<file path="src/rtl/e203_exu_disp_sched.sv">
// ---------------------------------------------------------------------------
// e203_exu_disp_sched
//
// Dispatch scheduler between the EXU decoder and the execution units.
// Holds a decoded instruction until it has no RAW/WAW hazard against the
// outstanding long-pipe (LSU/MULDIV) instructions. Keeps those instructions
// in a small in-order table, and drains the table before fence/CSR/xRET/WFI.
//
// Ports:
//   clk, rst_n                      clock, async active-low reset
//   i_valid / i_ready               decoded instruction in / accepted
//   i_rs1en/i_rs2en/i_rdwen         operand/result enables
//   i_rs1idx/i_rs2idx/i_rdidx       register indices
//   i_longp, i_drain                long-pipe op / needs empty table
//   o_disp_valid / o_disp_ready     issue handshake to execution units
//   o_disp_ptr                      table slot allocated by this issue
//   i_ret_ena                       oldest long-pipe op writes back
//   o_ret_ptr/o_ret_rdidx/o_ret_rdwen  oldest entry info
//   o_empty, o_full                 table status
//   o_dep                           hazard holding current instruction
//   o_draining                      FSM in DRAIN
// ---------------------------------------------------------------------------
module e203_exu_disp_sched #(
  parameter int DEPTH   = 2,
  parameter int PTR_W   = 1,
  parameter int RFIDX_W = 5
) (
  input  logic               clk,
  input  logic               rst_n,
  input  logic               i_valid,
  output logic               i_ready,
  input  logic               i_rs1en,
  input  logic               i_rs2en,
  input  logic               i_rdwen,
  input  logic [RFIDX_W-1:0] i_rs1idx,
  input  logic [RFIDX_W-1:0] i_rs2idx,
  input  logic [RFIDX_W-1:0] i_rdidx,
  input  logic               i_longp,
  input  logic               i_drain,
  output logic               o_disp_valid,
  input  logic               o_disp_ready,
  output logic [PTR_W-1:0]   o_disp_ptr,
  input  logic               i_ret_ena,
  output logic [PTR_W-1:0]   o_ret_ptr,
  output logic [RFIDX_W-1:0] o_ret_rdidx,
  output logic               o_ret_rdwen,
  output logic               o_empty,
  output logic               o_full,
  output logic               o_dep,
  output logic               o_draining
);

  typedef enum logic [0:0] {
    ST_IDLE  = 1'b0,
    ST_DRAIN = 1'b1
  } state_e;

  localparam logic [PTR_W:0] PTR_ONE = {{PTR_W{1'b0}}, 1'b1};

  // Pointers carry one extra MSB as the wrap flag.
  logic [PTR_W:0]     wr_ptr_r;
  logic [PTR_W:0]     rd_ptr_r;
  logic [DEPTH-1:0]   vld_r;
  logic [DEPTH-1:0]   rdwen_r;
  logic [RFIDX_W-1:0] rdidx_r [DEPTH];
  state_e             state_r;
  state_e             state_nxt_s;

  logic [PTR_W-1:0]   wr_lsb_s;
  logic [PTR_W-1:0]   rd_lsb_s;
  logic [DEPTH-1:0]   hit_s;
  logic               empty_s;
  logic               full_s;
  logic               dep_s;
  logic               stall_s;
  logic               alloc_s;
  logic               retire_s;

  assign wr_lsb_s = wr_ptr_r[PTR_W-1:0];
  assign rd_lsb_s = rd_ptr_r[PTR_W-1:0];
  assign empty_s  = (wr_ptr_r == rd_ptr_r);
  assign full_s   = (wr_lsb_s == rd_lsb_s) && (wr_ptr_r[PTR_W] != rd_ptr_r[PTR_W]);

  // Per-entry hazard match: outstanding rd against incoming rs1/rs2 (RAW) and rd (WAW).
  always_comb begin
    hit_s = '0;
    for (int i = 0; i < DEPTH; i++) begin
      hit_s[i] = vld_r[i] & rdwen_r[i] &
                 ((i_rs1en & (rdidx_r[i] == i_rs1idx)) |
                  (i_rs2en & (rdidx_r[i] == i_rs2idx)) |
                  (i_rdwen & (rdidx_r[i] == i_rdidx)));
    end
  end

  assign dep_s    = i_valid & (|hit_s);
  assign stall_s  = dep_s | (i_longp & full_s) | (i_drain & ~empty_s);
  assign alloc_s  = i_ready & i_longp;
  // Retire on an empty table is a no-op.
  assign retire_s = i_ret_ena & ~empty_s;

  assign o_disp_valid = i_valid & ~stall_s;
  assign i_ready      = o_disp_valid & o_disp_ready;
  assign o_disp_ptr   = wr_lsb_s;
  assign o_ret_ptr    = rd_lsb_s;
  assign o_ret_rdidx  = rdidx_r[rd_lsb_s];
  assign o_ret_rdwen  = rdwen_r[rd_lsb_s];
  assign o_empty      = empty_s;
  assign o_full       = full_s;
  assign o_dep        = dep_s;
  assign o_draining   = (state_r == ST_DRAIN);

  // Outstanding table: allocate at write pointer, retire at read pointer.
  // Both may happen in one cycle; they never target the same slot since
  // allocation is blocked when full and retire is ignored when empty.
  always_ff @(posedge clk or negedge rst_n) begin
    if (!rst_n) begin
      wr_ptr_r <= '0;
      rd_ptr_r <= '0;
      vld_r    <= '0;
      rdwen_r  <= '0;
      for (int i = 0; i < DEPTH; i++) begin
        rdidx_r[i] <= '0;
      end
    end else begin
      if (alloc_s) begin
        vld_r[wr_lsb_s]   <= 1'b1;
        rdwen_r[wr_lsb_s] <= i_rdwen;
        rdidx_r[wr_lsb_s] <= i_rdidx;
        wr_ptr_r          <= wr_ptr_r + PTR_ONE;
      end
      if (retire_s) begin
        vld_r[rd_lsb_s] <= 1'b0;
        rd_ptr_r        <= rd_ptr_r + PTR_ONE;
      end
    end
  end

  // Drain status FSM next-state; it does not gate issue, the stall rules do.
  always_comb begin
    state_nxt_s = state_r;
    case (state_r)
      ST_IDLE: begin
        if (i_valid && i_drain && !empty_s) begin
          state_nxt_s = ST_DRAIN;
        end else begin
          state_nxt_s = ST_IDLE;
        end
      end
      ST_DRAIN: begin
        // Leave once empty is seen, or if the instruction was flushed.
        if (empty_s || !i_valid) begin
          state_nxt_s = ST_IDLE;
        end else begin
          state_nxt_s = ST_DRAIN;
        end
      end
      default: state_nxt_s = ST_IDLE;
    endcase
  end

  // Drain status FSM state register.
  always_ff @(posedge clk or negedge rst_n) begin
    if (!rst_n) begin
      state_r <= ST_IDLE;
    end else begin
      state_r <= state_nxt_s;
    end
  end

endmodule
</file>
<file path="config.mk">
export PLATFORM = asap7
export DESIGN_NAME = e203_exu_disp_sched
export DESIGN_NICKNAME = d
export VERILOG_FILES = /design/src/rtl/e203_exu_disp_sched.sv
export SDC_FILE = /design/constraint.sdc
export NUM_CORES = 1
export LEC_CHECK = 0
export BUFFER_PORTS_ARGS = -buffer_cell BUFx2_ASAP7_75t_R
export CAP_MARGIN = 20
export CORE_AREA = 1.5 1.5 9 9.2
export CORNER = TC
export CTS_CLUSTER_SIZE = 28
export DETAILED_ROUTE_END_ITERATION = 7
export DIE_AREA = 0 0 10.5 10.7
export HOLD_SLACK_MARGIN = 10.0
export SETUP_SLACK_MARGIN = 40.0
export SLEW_MARGIN = 40
export SYNTH_ARGS = -nofsm -noshare
export SYNTH_HDL_FRONTEND = slang
export SYNTH_SLANG_ARGS = --single-unit
</file>
<file path="constraint.sdc">
# times in ps, capacitances in fF
create_clock -name clk -period 410 [get_ports clk]
set_input_delay 82 -clock clk [delete_from_list [all_inputs] [get_ports clk]]
set_output_delay 82 -clock clk [all_outputs]
set_load 2 [all_outputs]
</file>
==> results.sh, run 1 <==
export IMPL_p_leak_nw=20.0
export IMPL_p_sw_frac=0.382
export IMPL_coreArea_um2=56.3
export IMPL_crit_path_end_kind="output port"
export IMPL_grt_util_m4=0.0176
export IMPL_tritoncts="built"
export IMPL_hold_class="primary input to async pin"
export IMPL_power_frac_clock=0.060
export IMPL_reg2reg_setup_slack_ps=36
export IMPL_io_buffers=38
export IMPL_worstMarginPinSlew_ps=87.3
export IMPL_use_m3=0.106
export IMPL_dr_total_vias=1661
export IMPL_p_switching_mw=0.174
export IMPL_reg2reg_from="rdidx_r[2]$_DFFE_PN0P_"
export IMPL_period_share=1.03
export IMPL_syn_area_um2=21.7
export IMPL_grt_max_degree=20
export IMPL_ys_ff_latch=19
export IMPL_yosysWarnings=1
export IMPL_cts_sinks=19
export IMPL_synth_cells=156
export IMPL_dpl_worst_slack_ps=7.00
export IMPL_gr_total_overflow=0
export IMPL_grtUsagem2=0.121
export IMPL_design_power_total_mw=0.456
export IMPL_final_max_slew_viol_count=0
export IMPL_r2r_end="rdidx_r[3]$_DFFE_PN0P_"
export IMPL_synth_commonest_cells="INVx1 (20), OA21x2 (20), DFFASRHQNx1 (19)"
export IMPL_num_nets_final=252
export IMPL_synth_flop_cell="DFFASRHQNx1"
export IMPL_yosysSeqAreaShare=0.332
export IMPL_finalSetupViolCount=1
export IMPL_synth_area_top_cells="DFFASRHQNx1 (33%), XOR2x2 (12%), XNOR2x2 (9.6%), OA21x2 (9.4%), OR3x1 (4.8%)"
export IMPL_rr_worst_depth=9
export IMPL_syn_avg_cell_area_um2=0.139
export IMPL_tns_ps=-13.4
export IMPL_cts_max_path_buffers=2
export IMPL_post_dp_hpwl_um=384
export IMPL_cts_root_buf="BUFx2"
export IMPL_clkLatencyLatePin_ps=46
export IMPL_grt_pass1_vias=1518
export IMPL_p_seq_frac=0.268
export IMPL_status="finished with violations"
export IMPL_drt_total_wl_um=486
export IMPL_h_tree_depth=1
export IMPL_grt_setup_unrepaired="true"
export IMPL_drtIter0Drc=45
export IMPL_io_pins=39
export IMPL_hold_ws_ps=37.2
export IMPL_p_int_mw=0.282
export IMPL_path_class="register to output port"
export IMPL_worst_slack_ps=-13.4
export IMPL_busiest_layer="M2"
export IMPL_dieArea_um2=112
export IMPL_failed_checks="setup timing"
export IMPL_startpoint_type="register"
export IMPL_path_clk_slew_ps=34
export IMPL_synth_largest_area_cell="DFFASRHQNx1"
export IMPL_rows=28
export IMPL_comb_power_share=0.672
export IMPL_cts_made_buffers=3
export IMPL_die_h_um=10.7
export IMPL_ir_drop_uv=2860
export IMPL_drtPass1Iterations=3
export IMPL_die_w_um=10.5
export IMPL_drtAntennaViolNets=0
export IMPL_final_layout_size_suffix_gt1_frac=0.531
export IMPL_relSlewSlack=0.727
export IMPL_hold_violations=0
export IMPL_gr_usage_all_layers=0.0542
export IMPL_clock_fmax_mhz=2360
export IMPL_remaining_drc_errors=0
export IMPL_antenna_cells=0
export IMPL_grt_pass1_wl_um=767
export IMPL_final_util=0.497
export IMPL_synth_top_area_frac=0.332
export IMPL_crit_fanout=3
export IMPL_finalCriticalPeriod_ps=423
export IMPL_cp_required_ps=328
export IMPL_synth_async_reset_ratio=1.00
export IMPL_areaGrowthSynthToFinish_pct=28.9
export IMPL_place_gp_congestion=0.510
export IMPL_initial_core_util=0.385
export IMPL_wl_per_cell_um=1.72
export IMPL_drv_cap=0
export IMPL_clock_skew_ps=3.74
export IMPL_cp_data_arrival_time_ps=341
export IMPL_synthDistinctLibCells=32
export IMPL_vias_per_cell=5.89
export IMPL_power_density_nw_per_um2=16300
-- power groups by stage --
stage	clock network (mW)	registers (mW)	logic, mW
global placement	0	0.140	0.256
floorplan	0	0.122	0.228
detailed placement	0	0.140	0.256
CTS	0.0278	0.123	0.305
finish	0.0273	0.122	0.307
global route	0.0292	0.124	0.321
-- cell type report --
class | count | area, µm²
tie cells | 19 | 0.831
inverters | 21 | 0.933
clock buffers | 4 | 0.292
flip-flops and latches | 19 | 7.20
multi-input cells | 107 | 12.5
repair buffers | 56 | 4.55
well taps | 56 | 1.63
fillers | 333 | 28.4
-- critical path, cell delays in order, from the launching register on --
cell	delay (ps)
DFFASRHQNx1	80
XNOR2x2	42
OR4x1	34
OR5x1	52
OAI21x1	12
OR2x2	23
NOR2x1	13
AND2x2	22
BUFx6f	17
-- worst max path at each step --
| stage | start | end | slack [ps] | depth (start not counted) |
|---|---|---|---|---|
| floorplan | i_rdidx[0] | i_ready | 51 | 7 |
| global placement | i_rdidx[2] | i_ready | 9 | 9 |
| detailed placement | i_rdidx[2] | i_ready | 7 | 9 |
| CTS | rdidx_r[3]$_DFFE_PN0P_ | i_ready | -18 | 8 |
| global route | rdidx_r[3]$_DFFE_PN0P_ | i_ready | -24 | 8 |
| finish | rdidx_r[3]$_DFFE_PN0P_ | i_ready | -13 | 8 |
-- layout by cell type, fill, tap and decap left out, drive strengths merged --
cell type / count
OA222: 1
INV: 21
XNOR2: 13
OA21: 20
BUF: 60
AO22: 1
AND4: 6
XOR2: 17
AO21: 3
AOI22: 1
AND3: 2
OR4: 4
NOR2: 5
AND5: 1
OR5: 1
OR3: 12
OAI21: 2
OA22: 1
OA211: 1
NAND2: 10
AOI21: 1
DFFASRHQN: 19
AND2: 4
OR2: 1
TIEHI: 19
-- routing by layer --
layer / vias up / wire [µm] / share of wire
M7: - / 0 / 0
M6: 0 / 0 / 0
M5: 0 / 22 / 0.045
M4: 26 / 36 / 0.074
M3: 88 / 228 / 0.47
M2: 912 / 199 / 0.41
M1: 635 / - / -
-- through the flow --
step | area [µm²] | cells
finish | 28.0 | 282
global route | 28.0 | 282
CTS | 27.8 | 281
detailed placement | 26.2 | 264
global placement | 26.2 | 264
floorplan | 22.5 | 174
-- state kept, by name, summed over array words and instances (netlist names) --
register	cells
rdidx_r	10
rdwen_r	2
rd_ptr_r	2
vld_r	2
o_draining	1
wr_ptr_r	2
-- logic make-up after synthesis --
kind of cell	after synthesis	share of synthesized area
and+or+nand+nor	46	0.197
AOI/OAI and AO/OA	31	0.155
xor gates and xnor gates	30	0.222
buffers and inverters	29	0.0913
DFF	19	0.332
other	1	0.00201
-- timing repair --
item | CTS | global route
hold buffers | 0 | 0
endpoints found under the setup margin | 10 | 13
setup buffers | 13 | 1
resized for setup | 4 | 1
pin swaps | 4 | 2
Note: power is estimated with default switching activity, not from simulation.
==> inputs of run 2 (changes only) <==
--- a/config.mk
+++ b/config.mk
@@ -9,3 +9,3 @@
 export CAP_MARGIN = 20
-export CORE_AREA = 1.5 1.5 9 9.2
+export CORE_AREA = 1.5 1.5 7.9 8.1
 export CORNER = TC
@@ -13,5 +13,7 @@
 export DETAILED_ROUTE_END_ITERATION = 7
-export DIE_AREA = 0 0 10.5 10.7
+export DIE_AREA = 0 0 9.4 9.6
 export HOLD_SLACK_MARGIN = 10.0
+export PLACE_DENSITY = 0.8
 export SETUP_SLACK_MARGIN = 40.0
+export SKIP_CTS_REPAIR_TIMING = 1
 export SLEW_MARGIN = 40
--- a/constraint.sdc
+++ b/constraint.sdc
@@ -4,2 +4,2 @@
 set_output_delay 82 -clock clk [all_outputs]
-set_load 2 [all_outputs]
+set_load 5 [all_outputs]
==> run 2 against run 1 <==
Net effect:
- the flow still finishes with violations (setup timing)
- sequential share of layout area grew 0.15 points
- sequential power grew 3%
- wire length shrank 6.8%
- die area shrank 20%
- critical path depth is the same
- final area shrank 0.57%
- worst setup slack gained 0.13 ps
- global-route usage grew 0.65 points
- critical endpoint unchanged
==> results.sh, run 2 (synthesis gave the netlist of run 1 again) <==
export IMPL_status="finished with violations"
export IMPL_failed_checks="setup timing"
export IMPL_h_tree_depth=1
export IMPL_path_class="register to output port"
export IMPL_num_nets_final=252
export IMPL_io_buffers=38
export IMPL_drt_total_wl_um=453
export IMPL_p_leak_nw=20.0
export IMPL_rows=24
export IMPL_tritoncts="built"
export IMPL_fin_cells=274
export IMPL_final_cell_mix="BUFx2 (39), INVx1 (20), OA21x2 (20)"
export IMPL_clock_skew_ps=5.53
export IMPL_use_m3=0.122
export IMPL_crit_family="simple AND/OR/NAND/NOR gates"
export IMPL_coreArea_um2=41.3
export IMPL_regMostFlops="rdidx_r"
export IMPL_clock_fmax_mhz=2360
export IMPL_fillers=225
export IMPL_gr_usage_all_layers=0.0607
export IMPL_die_h_um=9.60
export IMPL_grtUsagem2=0.135
export IMPL_cp_data_arrival_time_ps=341
export IMPL_place_gp_congestion=0.504
export IMPL_finalSetupViolCount=3
export IMPL_cts_made_buffers=3
export IMPL_gr_total_overflow=0
export IMPL_ir_drop_uv=2690
export IMPL_io_pins=39
export IMPL_tns_ps=-21.6
export IMPL_path_buf_inv=1
export IMPL_grt_pass1_wl_um=697
export IMPL_grt_pass1_vias=1485
export IMPL_crit_path_max_incr_delay_ps=79
export IMPL_clkLatencyLatePin_ps=48
export IMPL_vias_per_cell=5.97
export IMPL_layout_commonest_cell="BUFx2"
export IMPL_cts_root_buf="BUFx2"
export IMPL_crit_path_end_kind="output port"
export IMPL_grt_util_m4=0.0195
export IMPL_final_max_slew_viol_count=0
export IMPL_initial_core_util=0.526
export IMPL_grt_max_degree=20
export IMPL_worstMarginPinSlew_ps=94.9
export IMPL_hold_class="primary input to async pin"
export IMPL_drtPass1Iterations=3
export IMPL_dieArea_um2=90.2
export IMPL_areaGrowthSynthToFinish_pct=28.1
export IMPL_hold_violations=0
export IMPL_grt_setup_unrepaired="true"
export IMPL_final_layout_size_suffix_gt1_frac=0.535
export IMPL_antenna_cells=0
export IMPL_die_w_um=9.40
export IMPL_dpl_worst_slack_ps=4.38
export IMPL_cts_sinks=19
export IMPL_relSlewSlack=0.703
export IMPL_dr_total_vias=1635
export IMPL_drtIter0Drc=15
export IMPL_cp_required_ps=328
export IMPL_worst_slack_ps=-13.3
export IMPL_busiest_layer="M2"
export IMPL_dp_cells=259
export IMPL_startpoint_type="register"
export IMPL_period_share=1.03
export IMPL_cp_slowest_cell="DFFASRHQNx1"
export IMPL_finalCriticalPeriod_ps=423
export IMPL_wl_per_cell_um=1.65
export IMPL_remaining_drc_errors=0
export IMPL_drtAntennaViolNets=0
export IMPL_drv_cap=0
export IMPL_path_clk_slew_ps=35
export IMPL_power_density_nw_per_um2=17400
export IMPL_largest_reg_flops=10
export IMPL_cts_max_path_buffers=2
export IMPL_crit_fanout=4
export IMPL_path_cells="XNOR2x2 > OR4x1 > OR5x1 > OAI21x1 > OR2x2 > NOR2x2 > AND2x4 > BUFx6f"
export IMPL_post_dp_hpwl_um=363
## run 2: power by group
group          internal, mW  switching (mW)
clock network       0.00879          0.0186
registers            0.0947          0.0311
logic                 0.175           0.154
## run 2: worst paths after layout
check / start / endpoint / slack, ps / cells past startpoint
max: rdidx_r[3]$_DFFE_PN0P_ / i_ready / -13 / 8
min: rst_n / rdidx_r[7]$_DFFE_PN0P_ / 37 / 1
max reg2reg: rdidx_r[9]$_DFFE_PN0P_ / rdidx_r[8]$_DFFE_PN0P_ / 34 / 9
min reg2reg: rdwen_r[0]$_DFFE_PN0P_ / rdwen_r[0]$_DFFE_PN0P_ / 62 / 1
max in group asynchronous: rst_n / rdidx_r[0]$_DFFE_PN0P_ / 346 / 1
min in group clk: i_ret_ena / vld_r[0]$_DFF_PN0_ / 57 / 3
## run 2: per-layer routing
metal	wire, µm	part of all wire
M2	172	0.38
M6	0	0
M4	45	0.099
M3	217	0.48
M5	17	0.038
M7	0	0
## run 2: per-stage QoR
step | hold WS [ps] | util | cell area, µm² | power [mW]
floorplan | 60.7 | - | 22.6 | 0.383
global placement | 63.6 | 0.638 | 26.3 | 0.430
detailed placement | 64.0 | 0.638 | 26.3 | 0.431
CTS | 38.1 | 0.645 | 26.7 | 0.458
global route | 36.7 | 0.674 | 27.8 | 0.499
finish | 36.8 | 0.674 | 27.8 | 0.483
## run 2: cell type report
type	count	area, µm²	share of cell area
clock inverters	1	0.0875	0.00314
well taps	48	1.40	0.0503
flip-flops and latches	19	7.20	0.259
tie cells	19	0.831	0.0299
multi-input cells	107	12.7	0.455
repair buffers	56	4.49	0.161
inverters	21	0.933	0.0335
clock buffers	3	0.219	0.00786
